$ cat src/rtl/mem_load_reader_if.sv
// Load-request and byte-memory handshake bundle for the 16-bit load reader.
// The master side is the CPU load stage plus the memory; the slave side is the reader.
interface mem_load_reader_if #(
    parameter int ADDR_W = 16
);
    logic              ld_req;
    logic [ADDR_W-1:0] ld_addr;
    logic              ld_busy;
    logic              ld_valid;
    logic [15:0]       ld_data;
    logic              ld_err;
    logic              mem_req;
    logic [ADDR_W-1:0] mem_addr;
    logic              mem_ack;
    logic [7:0]        mem_rdata;

    modport master (
        output ld_req, ld_addr, mem_ack, mem_rdata,
        input  ld_busy, ld_valid, ld_data, ld_err, mem_req, mem_addr
    );

    modport slave (
        input  ld_req, ld_addr, mem_ack, mem_rdata,
        output ld_busy, ld_valid, ld_data, ld_err, mem_req, mem_addr
    );
endinterface

$ cat src/rtl/mem_load_reader.sv
// Load engine: fetches a little-endian 16-bit word as two byte reads over a
// req/ack memory handshake, with an optional per-byte ack timeout.
module mem_load_reader #(
    parameter int ADDR_W  = 16,
    parameter int TIMEOUT = 15
) (
    input  logic               clk,
    input  logic               rst,
    mem_load_reader_if.slave   bus
);

    typedef enum logic [1:0] {IDLE, RD_LO, RD_HI, DONE} state_t;

    // Width 1 when the timeout is disabled so the counter never collapses to zero bits.
    localparam int CNT_W = (TIMEOUT > 0) ? $clog2(TIMEOUT + 1) : 1;
    // The byte gives up on the cycle in which the counter would reach TIMEOUT.
    localparam logic [CNT_W-1:0] CNT_LAST = (TIMEOUT > 0) ? CNT_W'(TIMEOUT - 1) : '0;

    state_t            state_reg;
    state_t            state_next;
    logic [CNT_W-1:0]  cnt_reg;
    logic [ADDR_W-1:0] addr_reg;
    logic [7:0]        lo_reg;
    logic [15:0]       data_reg;
    logic              err_reg;
    logic              timeout_hit;

    assign timeout_hit = (TIMEOUT > 0) && (cnt_reg == CNT_LAST);

    // State register; reset abandons any load in flight.
    always_ff @(posedge clk or posedge rst) begin
        if (rst) begin
            state_reg <= IDLE;
        end else begin
            state_reg <= state_next;
        end
    end

    // Next-state: ack always wins over a timeout in the same cycle.
    always_comb begin
        state_next = state_reg;
        case (state_reg)
            IDLE:    if (bus.ld_req) state_next = RD_LO;
            RD_LO: begin
                if (bus.mem_ack)     state_next = RD_HI;
                else if (timeout_hit) state_next = DONE;
            end
            RD_HI: begin
                if (bus.mem_ack || timeout_hit) state_next = DONE;
            end
            DONE:    state_next = IDLE;
            default: state_next = IDLE;
        endcase
    end

    // Moore outputs decoded from state; mem_req therefore drops with an async reset.
    always_comb begin
        bus.ld_busy  = (state_reg != IDLE);
        bus.mem_req  = (state_reg == RD_LO) || (state_reg == RD_HI);
        bus.ld_valid = (state_reg == DONE);
    end

    // Datapath: byte address, wait counter, low byte and the held result.
    always_ff @(posedge clk or posedge rst) begin
        if (rst) begin
            cnt_reg  <= '0;
            addr_reg <= '0;
            lo_reg   <= 8'h00;
            data_reg <= 16'h0000;
            err_reg  <= 1'b0;
        end else begin
            case (state_reg)
                IDLE: begin
                    if (bus.ld_req) begin
                        addr_reg <= bus.ld_addr;
                        cnt_reg  <= '0;
                    end
                end
                RD_LO: begin
                    if (bus.mem_ack) begin
                        lo_reg   <= bus.mem_rdata;
                        addr_reg <= addr_reg + ADDR_W'(1);
                        cnt_reg  <= '0;
                    end else if (timeout_hit) begin
                        data_reg <= 16'h0000;
                        err_reg  <= 1'b1;
                        cnt_reg  <= '0;
                    end else begin
                        cnt_reg  <= cnt_reg + CNT_W'(1);
                    end
                end
                RD_HI: begin
                    if (bus.mem_ack) begin
                        data_reg <= {bus.mem_rdata, lo_reg};
                        err_reg  <= 1'b0;
                        cnt_reg  <= '0;
                    end else if (timeout_hit) begin
                        data_reg <= 16'h0000;
                        err_reg  <= 1'b1;
                        cnt_reg  <= '0;
                    end else begin
                        cnt_reg  <= cnt_reg + CNT_W'(1);
                    end
                end
                default: ;
            endcase
        end
    end

    assign bus.mem_addr = addr_reg;
    assign bus.ld_data  = data_reg;
    assign bus.ld_err   = err_reg;

endmodule

$ cat src/flat_wrapper.sv
// flat-port wrapper written by rule: the top's interface ports become plain ports
module mem_load_reader_flat 
#(
    parameter int ADDR_W  = 16,
    parameter int TIMEOUT = 15
)
  (clk, rst, bus_ld_req, bus_ld_addr, bus_mem_ack, bus_mem_rdata, bus_ld_busy, bus_ld_valid, bus_ld_data, bus_ld_err, bus_mem_req, bus_mem_addr);
  mem_load_reader_if #(.ADDR_W(ADDR_W)) bus_i ();
  input  logic clk;
  input  logic rst;
  input wire logic [$bits(bus_i.ld_req)-1:0] bus_ld_req;
  input wire logic [$bits(bus_i.ld_addr)-1:0] bus_ld_addr;
  input wire logic [$bits(bus_i.mem_ack)-1:0] bus_mem_ack;
  input wire logic [$bits(bus_i.mem_rdata)-1:0] bus_mem_rdata;
  output wire logic [$bits(bus_i.ld_busy)-1:0] bus_ld_busy;
  output wire logic [$bits(bus_i.ld_valid)-1:0] bus_ld_valid;
  output wire logic [$bits(bus_i.ld_data)-1:0] bus_ld_data;
  output wire logic [$bits(bus_i.ld_err)-1:0] bus_ld_err;
  output wire logic [$bits(bus_i.mem_req)-1:0] bus_mem_req;
  output wire logic [$bits(bus_i.mem_addr)-1:0] bus_mem_addr;
  assign bus_i.ld_req = bus_ld_req;
  assign bus_i.ld_addr = bus_ld_addr;
  assign bus_i.mem_ack = bus_mem_ack;
  assign bus_i.mem_rdata = bus_mem_rdata;
  assign bus_ld_busy = bus_i.ld_busy;
  assign bus_ld_valid = bus_i.ld_valid;
  assign bus_ld_data = bus_i.ld_data;
  assign bus_ld_err = bus_i.ld_err;
  assign bus_mem_req = bus_i.mem_req;
  assign bus_mem_addr = bus_i.mem_addr;
  mem_load_reader #(.ADDR_W(ADDR_W), .TIMEOUT(TIMEOUT)) u_core (.clk(clk), .rst(rst), .bus(bus_i));
endmodule
$ cat config.mk
export PLATFORM = ihp-sg13g2
export DESIGN_NAME = mem_load_reader_flat
export DESIGN_NICKNAME = d
export VERILOG_FILES = /design/src/rtl/mem_load_reader_if.sv /design/src/rtl/mem_load_reader.sv /design/src/flat_wrapper.sv
export SDC_FILE = /design/constraint.sdc
export NUM_CORES = 1
export LEC_CHECK = 0
export BUFFER_PORTS_ARGS = -buffer_cell sg13g2_buf_2
export CAP_MARGIN = 20
export CORE_ASPECT_RATIO = 0.9
export CORE_MARGIN = 20
export CORE_UTILIZATION = 50
export CTS_BUF_LIST = sg13g2_buf_8
export CTS_CLUSTER_SIZE = 4
export DETAILED_ROUTE_END_ITERATION = 8
export GPL_TIMING_DRIVEN = 0
export PLACE_DENSITY = 0.79
export SLEW_MARGIN = 25
export SYNTH_ARGS = -nofsm -noshare
export SYNTH_HDL_FRONTEND = slang
export SYNTH_SLANG_ARGS = --single-unit
$ cat constraint.sdc
create_clock -name clk -period 1.3 [get_ports clk]
set_clock_uncertainty 0.2 [all_clocks]
set_input_delay 0 -clock clk [delete_from_list [all_inputs] [get_ports clk]]
set_output_delay 0 -clock clk [all_outputs]
set_load 0.02 [all_outputs]
==> results of run 1 <==
==> cells in the final DEF, fill, tap and decap left out, types with 2 or more instances in the layout <==
master,netlist,layout
sg13g2_and2_1,4,4
sg13g2_a22oi_1,4,4
sg13g2_nor4_2,4,7
sg13g2_o21ai_1,15,15
sg13g2_nand2b_2,3,4
sg13g2_and4_1,3,2
sg13g2_inv_1,10,11
sg13g2_or2_1,4,4
sg13g2_buf_1,1,36
sg13g2_buf_16,0,6
sg13g2_buf_2,5,77
sg13g2_a21o_1,5,5
sg13g2_dlygate4sd3_1,0,27
sg13g2_dfrbpq_2,0,6
sg13g2_buf_8,8,24
sg13g2_nor3_1,11,10
sg13g2_nor2b_1,4,2
sg13g2_nand3b_1,2,2
sg13g2_nand3_1,16,16
sg13g2_nor2_2,0,4
sg13g2_xor2_1,3,3
sg13g2_buf_4,3,4
sg13g2_nand2_1,45,44
sg13g2_mux2_1,11,11
sg13g2_a21oi_2,0,5
sg13g2_nand4_1,8,8
sg13g2_dfrbpq_1,47,41
sg13g2_nand2b_1,4,3
sg13g2_nor2_1,10,6
sg13g2_nor2b_2,2,4
sg13g2_a21oi_1,28,23
==> cell type report <==
| class | count | area (um2) |
|---|---|---|
| clock buffer | 9 | 212 |
| sequential | 47 | 2310 |
| multi-input combinational | 195 | 2060 |
| fill | 314 | 2040 |
| buffer | 17 | 354 |
| clock inverter | 1 | 5.44 |
| inverter | 10 | 54.4 |
| timing repair buffer | 148 | 1730 |
==> critical path, stage by stage (launching register included) <==
cell and delay, ns:
sg13g2_dfrbpq_1 0.26, sg13g2_nand4_1 0.19, sg13g2_buf_2 0.14, sg13g2_nor4_2 0.22
sg13g2_buf_1 0.13, sg13g2_nor2b_2 0.11, sg13g2_nor3_1 0.06
==> metrics by stage <==
| stage | cell area, um2 | total power [mW] |
|---|---|---|
| floorplan | 4600 | 4.76 |
| global placement | 5170 | 5.49 |
| detailed placement | 5320 | 5.62 |
| CTS | 6230 | 6.84 |
| global route | 6730 | 7.84 |
| finish | 6730 | 7.53 |
==> synthesized netlist by cell type, types with 5 or more instances <==
master            n  area share (%)
sg13g2_nand4_1    8             1.9
sg13g2_a21oi_1   28             5.5
sg13g2_nand2_1   45             7.1
sg13g2_mux2_1    11             4.3
sg13g2_dfrbpq_1  47              50
sg13g2_buf_8      8             4.1
sg13g2_nand3_1   16             3.2
sg13g2_a21o_1     5             1.4
sg13g2_o21ai_1   15             3.0
sg13g2_nor2_1    10             1.6
sg13g2_nor3_1    11             2.2
sg13g2_inv_1     10             1.2
sg13g2_buf_2      5            0.99
==> logic make-up (layout without fill, tap and decap cells) <==
kind of cell	count (synthesis)	in the layout
AO/OA/AOI/OAI	53	53
XOR/XNOR	3	3
buffers and inverters	27	185
flip-flops	47	47
multiplexers	11	11
AND/OR/NAND/NOR	128	128
==> layer usage <==
metal | vias up | wire [um] | GRT usage (%)
Metal4 | 5 | 1170 | 0
Metal2 | 1362 | 6910 | 21.4
Metal5 | - | 38 | 0
Metal1 | 1295 | - | -
Metal3 | 179 | 5230 | 11.9
==> worst paths after layout <==
path | start | endpoint | depth (start not counted)
hold / removal | u_core.bus.ld_data[4]$_DFFE_PP0P_ | u_core.bus.ld_data[4]$_DFFE_PP0P_ | 2
hold reg to reg | u_core.bus.ld_data[4]$_DFFE_PP0P_ | u_core.bus.ld_data[4]$_DFFE_PP0P_ | 2
setup reg to reg | u_core.bus.mem_addr[5]$_DFFE_PP0P_ | u_core.bus.mem_addr[14]$_DFFE_PP0P_ | 6
setup / recovery | u_core.bus.mem_addr[5]$_DFFE_PP0P_ | u_core.bus.mem_addr[14]$_DFFE_PP0P_ | 6
min in group asynchronous | rst | u_core.bus.mem_addr[13]$_DFFE_PP0P_ | 4
max in group asynchronous | rst | u_core.bus.ld_data[15]$_DFFE_PP0P_ | 6
==> what timing repair did <==
| item | CTS | global route |
|---|---|---|
| hold buffers | 27 | 0 |
| hold endpoints to repair | 37 | 0 |
| endpoints found under the setup margin | 44 | 55 |
| setup buffers | 12 | 28 |
| gates resized for setup | 39 | 36 |
| pin swaps | 7 | 21 |
==> report_power, final <==
group / total (mW) / switching, mW / internal (mW)
clock network: 0.878 / 0.366 / 0.511
logic: 3.37 / 1.66 / 1.71
registers: 3.28 / 0.399 / 2.88
==> impl_metrics.prom, run 1 <==
# TYPE chip_impl_metric gauge
chip_impl_metric{name="antenna_cells",unit=""} 0
chip_impl_metric{name="synth-seq-area-share",unit="%"} 50.1
chip_impl_metric{name="drv_fanout",unit=""} 0
chip_impl_info{name="clk_root_buffer_cell",value="sg13g2_buf_8"} 1
chip_impl_metric{name="synthSimpleGateAreaFrac",unit="%"} 26.1
chip_impl_metric{name="finalNonFillerCells",unit=""} 427
chip_impl_metric{name="route.final.wire_length",unit="um"} 13300
chip_impl_metric{name="setup_viol",unit=""} 12
chip_impl_metric{name="vias",unit=""} 2841
chip_impl_metric{name="netlist-cell-type-count",unit=""} 33
chip_impl_metric{name="placeableCoreArea",unit="um2"} 8760
chip_impl_metric{name="final-hold-violation-count",unit=""} 0
chip_impl_metric{name="portBuffers",unit=""} 63
chip_impl_metric{name="dpl.cell_count",unit=""} 353
chip_impl_metric{name="post-route-util",unit="%"} 76.7
chip_impl_metric{name="layout.nets",unit=""} 456
chip_impl_info{name="run_status",value="finished, violations left"} 1
chip_impl_metric{name="clk_path_buf_depth",unit=""} 2
chip_impl_metric{name="final_period_minus_worst_setup_slack",unit="ns"} 1.43
chip_impl_metric{name="slew_headroom",unit="%"} 88.8
chip_impl_metric{name="global_route.overflow_total",unit=""} 0
chip_impl_metric{name="antenna_violations_before_repair",unit=""} 0
chip_impl_info{name="failed_checks",value="setup timing"} 1
chip_impl_metric{name="power.ir.vdd_worst",unit="V"} 0.0114
chip_impl_metric{name="timing.max_cap.violations",unit=""} 0
chip_impl_metric{name="die_height",unit="um"} 131
chip_impl_metric{name="synth_cells",unit=""} 269
chip_impl_metric{name="total_leakage_power",unit="nW"} 201
chip_impl_metric{name="dr.first_iter.drc_count",unit=""} 317
chip_impl_metric{name="area.growth.synth_to_final",unit="%"} 46.3
chip_impl_info{name="start_kind",value="register"} 1
chip_impl_metric{name="postSynthNetCount",unit=""} 297
chip_impl_metric{name="crit_path_max_fo",unit=""} 6
chip_impl_metric{name="drive_gt1_share",unit="%"} 34.2
chip_impl_metric{name="first_global_vias",unit=""} 2558
chip_impl_info{name="timing_worst_setup_path_type",value="register to register"} 1
chip_impl_info{name="hold_path.class",value="register to register"} 1
chip_impl_metric{name="worst_hold_slack",unit="ns"} 0.0947
chip_impl_metric{name="floorplan.die_area",unit="um2"} 18500
chip_impl_metric{name="post_place_setup_slack",unit="ns"} -0.517
chip_impl_metric{name="tightestPinTransition",unit="ns"} 0.280
chip_impl_metric{name="tap_cells",unit=""} 0
chip_impl_metric{name="setup_tns",unit="ns"} -0.501
chip_impl_info{name="cts_tree",value="built"} 1
chip_impl_metric{name="cp.arrival",unit="ns"} 1.28
chip_impl_metric{name="tritoncts_buffers",unit=""} 9
chip_impl_metric{name="regToRegSetupSlack",unit="ns"} -0.13
chip_impl_metric{name="floorplan.die.width",unit="um"} 141
chip_impl_metric{name="tritoncts_num_sinks",unit=""} 47
chip_impl_metric{name="postSynthRegisterBits",unit=""} 47
chip_impl_metric{name="globalRouteTotalUtil",unit="%"} 8.05
chip_impl_metric{name="wl_per_cell",unit="um"} 31.3
chip_impl_metric{name="num_rows",unit=""} 23
chip_impl_metric{name="globalplace.congestion",unit=""} 0.481
chip_impl_metric{name="drcViolationCount",unit=""} 0
chip_impl_metric{name="floorplan.initialDensity",unit="%"} 52.5
chip_impl_info{name="endpoint_kind",value="register"} 1
chip_impl_metric{name="dp.final_hpwl",unit="um"} 7570
chip_impl_metric{name="layout_setup_ws",unit="ns"} -0.135
chip_impl_metric{name="grt_first_pass_wirelength",unit="um"} 17000
chip_impl_metric{name="clk-insertion-delay-late",unit="ns"} 0.17
chip_impl_metric{name="post_synthesis_mux_area_share",unit="%"} 4.34
chip_impl_metric{name="min_period_over_period",unit="%"} 110
chip_impl_metric{name="highest_clock_rate",unit="GHz"} 0.697
chip_impl_metric{name="ctsHtreeMaxLevel",unit=""} 3
chip_impl_metric{name="power.density",unit="nW/um2"} 1120
chip_impl_metric{name="syn_area",unit="um2"} 4600
chip_impl_metric{name="maxSlewViolCount",unit=""} 0
chip_impl_metric{name="detailedRoute.firstPassIterationCount",unit=""} 4
chip_impl_metric{name="compound_gate_portion_of_the_synthesized_area",unit="%"} 11.1
chip_impl_metric{name="synth_xor_xnor_area_share",unit="%"} 0.947
chip_impl_metric{name="cts_clk_pin_slew_worst_paths",unit="ns"} 0.03
chip_impl_metric{name="post_synth.cell_area_avg",unit="um2"} 17.1
chip_impl_metric{name="ioPinCount",unit=""} 64
chip_impl_metric{name="route.antenna.remaining_nets",unit=""} 0
chip_impl_metric{name="synth-warning-count",unit=""} 1
chip_impl_info{name="setup_repair_after_global_routing_missed_its_margin",value="yes"} 1
chip_impl_info{name="synth_comb_area_leader",value="simple AND/OR/NAND/NOR gates"} 1
chip_impl_metric{name="vias_per_cell",unit=""} 6.65
chip_impl_info{name="ys.flop_type",value="sg13g2_dfrbpq_1"} 1
chip_impl_metric{name="grt_max_degree",unit=""} 9
chip_impl_metric{name="required_time_of_the_worst_setup_path",unit="ns"} 1.14
Note: power is estimated with default switching activity, not from simulation.
==> run 2: changes to the inputs <==
ABC_AREA = 1   (was not set)
CORE_UTILIZATION = 49   (was 50)
==> run 2 against run 1 <==
The flow still finishes with violations (setup timing). Global-route usage decreased by 0.33 points. Cell count down 0.94%. Sequential power down 3%. Setup slack got worse by 0.18 ns. Fmax down 11%. Register-to-register slack got worse by 0.18 ns. Die area shrank 5.0%. Non-clock buffer count fell by 11. Total power shrank 8.7%. First-iteration DRC count down 54%. Synthesized cell count down 2.6%. Routed wire length fell by 23%.
==> impl_metrics.prom, run 2 <==
# TYPE chip_impl_metric gauge
chip_impl_metric{name="layout.nets",unit=""} 446
chip_impl_info{name="start_kind",value="register"} 1
chip_impl_metric{name="filler_cell_count",unit=""} 324
chip_impl_metric{name="globalplace.congestion",unit=""} 0.533
chip_impl_info{name="timing_worst_setup_path_type",value="register to register"} 1
chip_impl_metric{name="worst_path_largest_cell_delay",unit="ns"} 0.19
chip_impl_metric{name="cts_clk_pin_slew_worst_paths",unit="ns"} 0.03
chip_impl_metric{name="timing.reg2reg.worst_path_depth",unit=""} 10
chip_impl_metric{name="power_frac_seq",unit="%"} 46.2
chip_impl_info{name="hold_path.class",value="input port to register"} 1
chip_impl_metric{name="p_int",unit="mW"} 4.72
chip_impl_metric{name="worst_hold_slack",unit="ns"} 0.0588
chip_impl_metric{name="power.density",unit="nW/um2"} 1100
chip_impl_metric{name="switching_power_of_the_nets",unit="mW"} 2.15
chip_impl_metric{name="route.final.wire_length",unit="um"} 10300
chip_impl_info{name="yosys-top-cells-area",value="sg13g2_dfrbpq_1 (55%), sg13g2_nand2_1 (9.0%), sg13g2_a21oi_1 (7.1%)"} 1
chip_impl_info{name="crit_path_top_delay_cell",value="sg13g2_dfrbpq_2"} 1
chip_impl_metric{name="floorplan.die.width",unit="um"} 137
chip_impl_metric{name="sw_share",unit="%"} 31.3
chip_impl_metric{name="drive_gt1_share",unit="%"} 35.0
chip_impl_metric{name="slew_headroom",unit="%"} 89.9
chip_impl_metric{name="drv_fanout",unit=""} 0
chip_impl_info{name="ys.flop_type",value="sg13g2_dfrbpq_1"} 1
chip_impl_metric{name="grt_first_pass_wirelength",unit="um"} 15000
chip_impl_metric{name="antenna_cells",unit=""} 0
chip_impl_info{name="run_status",value="finished, violations left"} 1
chip_impl_metric{name="synth-seq-area-share",unit="%"} 55.0
chip_impl_metric{name="cp.arrival",unit="ns"} 1.47
chip_impl_metric{name="setup_tns",unit="ns"} -1.85
chip_impl_metric{name="global_route.overflow_total",unit=""} 0
chip_impl_metric{name="postSynthRegisterBits",unit=""} 47
chip_impl_metric{name="post_synth.cell_area_avg",unit="um2"} 16.0
chip_impl_metric{name="synth_largest_type_area_fraction",unit="%"} 55.0
chip_impl_metric{name="detailedRoute.firstPassIterationCount",unit=""} 4
chip_impl_metric{name="maxSlewViolCount",unit=""} 0
chip_impl_metric{name="total_leakage_power",unit="nW"} 172
chip_impl_info{name="setup_repair_after_global_routing_missed_its_margin",value="yes"} 1
chip_impl_info{name="rr_startpoint",value="u_core.bus.mem_addr[0]$_DFFE_PP0P_"} 1
chip_impl_metric{name="synth-warning-count",unit=""} 1
chip_impl_metric{name="netlist-cell-type-count",unit=""} 26
chip_impl_metric{name="clk_path_buf_depth",unit=""} 2
chip_impl_info{name="mostFrequentLayoutCells",value="sg13g2_buf_2 (71), sg13g2_nand2_1 (44), sg13g2_dfrbpq_1 (41)"} 1
chip_impl_metric{name="grt_max_degree",unit=""} 9
chip_impl_metric{name="timing.max_cap.violations",unit=""} 0
chip_impl_metric{name="worst_hold_depth",unit=""} 4
chip_impl_metric{name="clk-insertion-delay-late",unit="ns"} 0.17
chip_impl_metric{name="crit_path_max_fo",unit=""} 4
chip_impl_metric{name="ctsHtreeMaxLevel",unit=""} 3
chip_impl_info{name="endpoint_kind",value="register"} 1
chip_impl_metric{name="final-hold-violation-count",unit=""} 0
chip_impl_info{name="synth_area_leader_cell",value="sg13g2_dfrbpq_1"} 1
chip_impl_metric{name="area.growth.synth_to_final",unit="%"} 49.7
chip_impl_info{name="synth_common_cells",value="sg13g2_nand2_1 (52), sg13g2_dfrbpq_1 (47), sg13g2_inv_1 (34), sg13g2_a21oi_1 (33), sg13g2_nor2_1 (21)"} 1
chip_impl_metric{name="route.antenna.remaining_nets",unit=""} 0
chip_impl_metric{name="vias_per_cell",unit=""} 5.58
chip_impl_metric{name="placeableCoreArea",unit="um2"} 8060
chip_impl_metric{name="wl_per_cell",unit="um"} 24.3
chip_impl_metric{name="num_rows",unit=""} 22
chip_impl_metric{name="portBuffers",unit=""} 63
chip_impl_metric{name="ioPinCount",unit=""} 64
chip_impl_metric{name="regToRegSetupSlack",unit="ns"} -0.31
chip_impl_metric{name="tap_cells",unit=""} 0
chip_impl_metric{name="combinationalPowerShare",unit="%"} 40.5
chip_impl_metric{name="clockPowerShare",unit="%"} 13.2
chip_impl_metric{name="syn_area",unit="um2"} 4190
chip_impl_metric{name="die_height",unit="um"} 128
chip_impl_info{name="cts_tree",value="built"} 1
chip_impl_metric{name="setup_viol",unit=""} 9
chip_impl_info{name="timing.critical_path.cells",value="nand2_2, nor3_2, nand4_1, nor3_2, nand4_1, nor3_2, buf_1, o21ai_1, nand2b_1, o21ai_1"} 1
chip_impl_metric{name="highest_clock_rate",unit="GHz"} 0.621
chip_impl_metric{name="final_period_minus_worst_setup_slack",unit="ns"} 1.61
chip_impl_metric{name="first_global_vias",unit=""} 2256
chip_impl_metric{name="synth_cells",unit=""} 262
chip_impl_info{name="holdCritStartpoint",value="bus_mem_ack"} 1
chip_impl_metric{name="drcViolationCount",unit=""} 0
chip_impl_metric{name="globalRouteTotalUtil",unit="%"} 7.73
chip_impl_metric{name="tightestPinTransition",unit="ns"} 0.252
chip_impl_info{name="critical_path.most_common_cell",value="sg13g2_nor3_2"} 1
chip_impl_metric{name="postSynthNetCount",unit=""} 290
chip_impl_info{name="layout_commonest_cell",value="sg13g2_buf_2"} 1
chip_impl_metric{name="dr.first_iter.drc_count",unit=""} 145
chip_impl_metric{name="floorplan.initialDensity",unit="%"} 52.0
chip_impl_metric{name="dp.final_hpwl",unit="um"} 6760
chip_impl_metric{name="antenna_violations_before_repair",unit=""} 0
chip_impl_metric{name="tritoncts_buffers",unit=""} 9
chip_impl_metric{name="power.ir.vdd_worst",unit="V"} 0.0131
chip_impl_metric{name="required_time_of_the_worst_setup_path",unit="ns"} 1.16
chip_impl_info{name="clk_root_buffer_cell",value="sg13g2_buf_8"} 1
chip_impl_metric{name="floorplan.die_area",unit="um2"} 17600
chip_impl_metric{name="layout_setup_ws",unit="ns"} -0.311
chip_impl_metric{name="min_period_over_period",unit="%"} 124
chip_impl_info{name="hold-path-endpoint",value="u_core.state_reg[0]$_DFFE_PP0P_"} 1
chip_impl_metric{name="vias",unit=""} 2362
chip_impl_metric{name="post-route-util",unit="%"} 77.8
chip_impl_info{name="rr_endpoint",value="u_core.bus.mem_addr[13]$_DFFE_PP0P_"} 1
chip_impl_info{name="failed_checks",value="setup timing"} 1
chip_impl_metric{name="tritoncts_num_sinks",unit=""} 47
chip_impl_info{name="count_leader_synth",value="sg13g2_nand2_1"} 1
==> run 2: changes by cell type after synthesis, moves of 5 or more <==
| cell | change |
|---|---|
| sg13g2_inv_1 | +24 |
| sg13g2_nand3_1 | -11 |
| sg13g2_nand4_1 | -6 |
| sg13g2_nand2_1 | +7 |
| sg13g2_buf_2 | -5 |
| sg13g2_nor2_1 | +11 |
| sg13g2_a21oi_1 | +5 |
| sg13g2_buf_8 | -5 |
==> run 2: critical path: cells and delay by family, from the launching register on <==
| family | cells | cell delay, ns |
|---|---|---|
| compound gates | 2 | 0.12 |
| buf+inv | 1 | 0.11 |
| flops | 1 | 0.19 |
| simple gates | 7 | 0.88 |
==> run 2: metrics by stage <==
step	cell area (um2)	total power [mW]	setup WS, ns	cells
after floorplan	4200	4.52	-0.407	262
after global placement	4770	5.20	-0.545	325
after detailed placement	4900	5.34	-0.705	342
after CTS	6040	6.69	-0.304	406
after global routing	6270	7.20	-0.446	423
final	6270	6.87	-0.311	423
==> run 2: worst max path at each step <==
| stage | start | to | slack, ns | depth (start not counted) |
|---|---|---|---|---|
| after floorplan | u_core.bus.mem_addr[0]$_DFFE_PP0P_ | u_core.bus.mem_addr[15]$_DFFE_PP0P_ | -0.41 | 11 |
| after global placement | u_core.bus.mem_addr[0]$_DFFE_PP0P_ | u_core.bus.mem_addr[14]$_DFFE_PP0P_ | -0.54 | 9 |
| after detailed placement | u_core.state_reg[0]$_DFFE_PP0P_ | u_core.bus.ld_data[10]$_DFFE_PP0P_ | -0.71 | 12 |
| after CTS | u_core.bus.mem_addr[1]$_DFFE_PP0P_ | u_core.bus.mem_addr[15]$_DFFE_PP0P_ | -0.30 | 11 |
| after global routing | u_core.bus.mem_addr[0]$_DFFE_PP0P_ | u_core.bus.mem_addr[15]$_DFFE_PP0P_ | -0.45 | 11 |
| final | u_core.bus.mem_addr[0]$_DFFE_PP0P_ | u_core.bus.mem_addr[13]$_DFFE_PP0P_ | -0.31 | 10 |
==> run 2: power groups by stage <==
stage          registers [mW]  logic [mW]  clock network, mW
6_report                 3.18        2.79              0.908
5_1_grt                  3.23        3.01              0.965
4_1_cts                  3.17        2.61              0.914
3_5_place_dp             3.18        2.16                  0
3_3_place_gp             3.16        2.04                  0
2_1_floorplan            3.38        1.14                  0
==> run 2: cell type report <==
cell class                 count  area [um2]  area share (%)
clock buffer                   9         212            3.38
inverter                      37         258            4.11
multi-input combinational    169        1660            26.4
buffer                         6         127            2.02
sequential                    47        2310            36.9
timing repair buffer         148        1670            26.6
clock inverter                 7        38.1           0.607
==> run 2: timing repair <==
action,CTS,global route
setup buffers,23,23
pin swaps,12,21
hold buffers,27,0
endpoints found under the hold margin,38,0
resized for setup,57,35
endpoints found under the setup margin,38,33
==> run 2: kinds of logic (layout without fill, tap and decap cells) <==
logic type             Yosys count  in the layout  share of synthesized area, %
multiplexers                     8              8                          3.46
AND/OR/NAND/NOR                 97             97                          18.6
flip-flops                      47             47                          55.0
AO/OA/AOI/OAI                   61             61                          13.8
XOR/XNOR                         3              3                          1.04
buffers and inverters           46            207                          8.19
==> run 2: layer usage <==
layer   vias up  global-route usage [%]  wire length (um)
Metal1     1211                       -                 -
Metal5        -                       0                 0
Metal4        0                  0.0552               337
Metal2     1089                    21.5              5770
Metal3       62                    11.0              4160
==> run 3: changes to the inputs <==
REMOVE_ABC_BUFFERS = 1   (was not set)
==> run 3 against run 2 <==
The run still ends with setup timing unresolved. Critical path depth increased by 1. Sequential share of layout area increased by 0.55 points. Clock power decreased by 3.9%. Die area unchanged. Largest cell class unchanged. Largest power group unchanged.
==> impl_metrics.prom, run 3 (synthesis results as in run 2) <==
# TYPE chip_impl_metric gauge
chip_impl_metric{name="maxSlewViolCount",unit=""} 0
chip_impl_metric{name="highest_clock_rate",unit="GHz"} 0.626
chip_impl_info{name="timing_worst_setup_path_type",value="register to register"} 1
chip_impl_metric{name="tritoncts_buffers",unit=""} 9
chip_impl_metric{name="layout.nets",unit=""} 441
chip_impl_metric{name="route.final.wire_length",unit="um"} 10400
chip_impl_metric{name="setup_viol",unit=""} 23
chip_impl_metric{name="globalRouteTotalUtil",unit="%"} 7.53
chip_impl_info{name="cts_tree",value="built"} 1
chip_impl_info{name="timing.critical_path.cells",value="nand2_2, nor3_2, nand4_1, nor3_2, nand4_1, nor3_2, nand2_1, nand2_1, nand3_1, nand2_1, nand2_1"} 1
chip_impl_metric{name="critPathBufInv",unit=""} 0
chip_impl_info{name="failed_checks",value="setup timing"} 1
chip_impl_metric{name="drive_gt1_share",unit="%"} 34.2
chip_impl_metric{name="combinationalPowerShare",unit="%"} 41.1
chip_impl_metric{name="required_time_of_the_worst_setup_path",unit="ns"} 1.16
chip_impl_info{name="mostFrequentLayoutCells",value="sg13g2_buf_2 (69), sg13g2_nand2_1 (47), sg13g2_buf_1 (41), sg13g2_dfrbpq_1 (41), sg13g2_inv_1 (27)"} 1
chip_impl_metric{name="cp.arrival",unit="ns"} 1.46
chip_impl_info{name="start_kind",value="register"} 1
chip_impl_metric{name="placeableCoreArea",unit="um2"} 8060
chip_impl_metric{name="drcViolationCount",unit=""} 0
chip_impl_metric{name="ctsHtreeMaxLevel",unit=""} 3
chip_impl_metric{name="tap_cells",unit=""} 0
chip_impl_info{name="clk_root_buffer_cell",value="sg13g2_buf_8"} 1
chip_impl_metric{name="regToRegSetupSlack",unit="ns"} -0.30
chip_impl_metric{name="detailedRoute.firstPassIterationCount",unit=""} 4
chip_impl_metric{name="total_leakage_power",unit="nW"} 181
chip_impl_metric{name="finished_layout_cell_area",unit="um2"} 6180
chip_impl_metric{name="route.antenna.remaining_nets",unit=""} 0
chip_impl_info{name="run_status",value="finished, violations left"} 1
chip_impl_metric{name="power.ir.vdd_worst",unit="V"} 0.0112
chip_impl_metric{name="power_frac_seq",unit="%"} 46.2
chip_impl_metric{name="post-route-util",unit="%"} 76.6
chip_impl_metric{name="area.growth.synth_to_final",unit="%"} 47.5
chip_impl_metric{name="clk_path_buf_depth",unit=""} 2
chip_impl_metric{name="dp.final_hpwl",unit="um"} 6620
chip_impl_info{name="endpoint_kind",value="register"} 1
chip_impl_metric{name="tritoncts_num_sinks",unit=""} 47
chip_impl_metric{name="dpl-instance-area",unit="um2"} 4810
chip_impl_info{name="hold_path.class",value="register to register"} 1
chip_impl_metric{name="timing.max_cap.violations",unit=""} 0
chip_impl_metric{name="floorplan.die_area",unit="um2"} 17600
chip_impl_info{name="critical_path.most_common_cell",value="sg13g2_nand2_1"} 1
chip_impl_metric{name="worst_path_largest_cell_delay",unit="ns"} 0.19
chip_impl_metric{name="tightestPinTransition",unit="ns"} 0.262
chip_impl_metric{name="cts_clk_pin_slew_worst_paths",unit="ns"} 0.03
chip_impl_metric{name="dr.first_iter.drc_count",unit=""} 110
chip_impl_metric{name="switching_power_of_the_nets",unit="mW"} 2.15
chip_impl_metric{name="global_route.overflow_total",unit=""} 0
chip_impl_metric{name="clockPowerShare",unit="%"} 12.7
chip_impl_metric{name="floorplan.die.width",unit="um"} 137
chip_impl_metric{name="antenna_violations_before_repair",unit=""} 0
chip_impl_info{name="cpLargestDelayFamily",value="simple AND/OR/NAND/NOR gates"} 1
chip_impl_metric{name="drv_fanout",unit=""} 0
chip_impl_metric{name="crit_path_max_fo",unit=""} 4
chip_impl_metric{name="power.density",unit="nW/um2"} 1110
chip_impl_metric{name="floorplan.initialDensity",unit="%"} 52.0
chip_impl_metric{name="vias_per_cell",unit=""} 5.78
chip_impl_metric{name="grt_first_pass_wirelength",unit="um"} 14600
chip_impl_metric{name="slew_headroom",unit="%"} 89.6
chip_impl_metric{name="p_int",unit="mW"} 4.74
chip_impl_metric{name="layout_setup_ws",unit="ns"} -0.298
chip_impl_metric{name="wl_per_cell",unit="um"} 25.2
chip_impl_metric{name="portBuffers",unit=""} 63
chip_impl_info{name="setup_repair_after_global_routing_missed_its_margin",value="yes"} 1
chip_impl_metric{name="clk-insertion-delay-late",unit="ns"} 0.17
chip_impl_metric{name="final-hold-violation-count",unit=""} 0
chip_impl_metric{name="sw_share",unit="%"} 31.2
chip_impl_metric{name="grt_max_degree",unit=""} 9
chip_impl_info{name="crit_path_top_delay_cell",value="sg13g2_dfrbpq_2"} 1
chip_impl_metric{name="min_period_over_period",unit="%"} 123
chip_impl_metric{name="antenna_cells",unit=""} 0
chip_impl_metric{name="globalplace.congestion",unit=""} 0.524
chip_impl_metric{name="worst_hold_slack",unit="ns"} 0.0963
chip_impl_info{name="layout_commonest_cell",value="sg13g2_buf_2"} 1
chip_impl_metric{name="first_global_vias",unit=""} 2243
chip_impl_metric{name="die_height",unit="um"} 128
chip_impl_metric{name="ioPinCount",unit=""} 64
chip_impl_metric{name="num_rows",unit=""} 22
chip_impl_metric{name="final_period_minus_worst_setup_slack",unit="ns"} 1.60
chip_impl_metric{name="vias",unit=""} 2381
==> run 3: cell types whose count changed in the layout (fill, tap and decap cells not counted), moves of 3 or more <==
cell / change
sg13g2_a21oi_1: -7
sg13g2_a21oi_2: +7
sg13g2_buf_8: -6
sg13g2_inv_4: -3
sg13g2_nand2_1: +3
sg13g2_nand2_2: -3
==> run 3: path summary, 6_finish.rpt <==
path                                                         start                                   to  depth (start not counted)
max in group asynchronous                                      rst   u_core.bus.mem_addr[3]$_DFFE_PP0P_                          5
worst min-delay path             u_core.bus.ld_data[4]$_DFFE_PP0P_    u_core.bus.ld_data[4]$_DFFE_PP0P_                          2
worst max-delay path            u_core.bus.mem_addr[0]$_DFFE_PP0P_  u_core.bus.mem_addr[15]$_DFFE_PP0P_                         11
worst max register to register  u_core.bus.mem_addr[0]$_DFFE_PP0P_  u_core.bus.mem_addr[15]$_DFFE_PP0P_                         11
worst min register to register   u_core.bus.ld_data[4]$_DFFE_PP0P_    u_core.bus.ld_data[4]$_DFFE_PP0P_                          2
min in group asynchronous                                      rst      u_core.state_reg[1]$_DFFE_PP0P_                          4
==> run 3: tightest hold or removal path: stages (launching register included) <==
cell             delay, ns
sg13g2_dfrbpq_1       0.17
sg13g2_nand2_1        0.04
sg13g2_a21oi_1        0.05
==> run 3: timing repair <==
action                                 4_1_cts  5_1_grt
setup buffers                               14       51
hold buffers                                26        0
setup endpoints to repair                   45       34
pin swaps                                    7       19
endpoints found under the hold margin       39        0
resized for setup                           34       47
==> run 3: per-stage QoR <==
step                worst slack [ns]  instances  total power, mW  TNS (ns)
global placement               -1.85        316             5.05    -65.31
finish                        -0.298        412             6.89     -2.40
global route                  -0.441        412             7.21     -4.44
CTS                           -0.358        388             6.25     -2.15
detailed placement            -0.658        340             5.18    -17.23
floorplan                      -1.03        253             4.38    -26.39
==> run 3: power groups by stage <==
stage | clock [mW] | sequential, mW | combinational (mW)
finish | 0.873 | 3.18 | 2.83
global route | 0.931 | 3.23 | 3.05
CTS | 0.876 | 3.15 | 2.22
detailed placement | 0 | 3.16 | 2.02
global placement | 0 | 3.14 | 1.91
floorplan | 0 | 3.37 | 1.01
==> run 3: layout make-up <==
type,instances,area [um2]
clock buffer,9,212
clock inverter,1,5.44
fill,310,1880
inverter,37,240
multi-input combinational,169,1690
sequential,47,2310
timing repair buffer,149,1720
==> run 3: layer usage <==
metal	wire length, um	track usage (%)
Metal2	5990	21.5
Metal3	3970	10.2
Metal5	0	0
Metal4	431	0.221
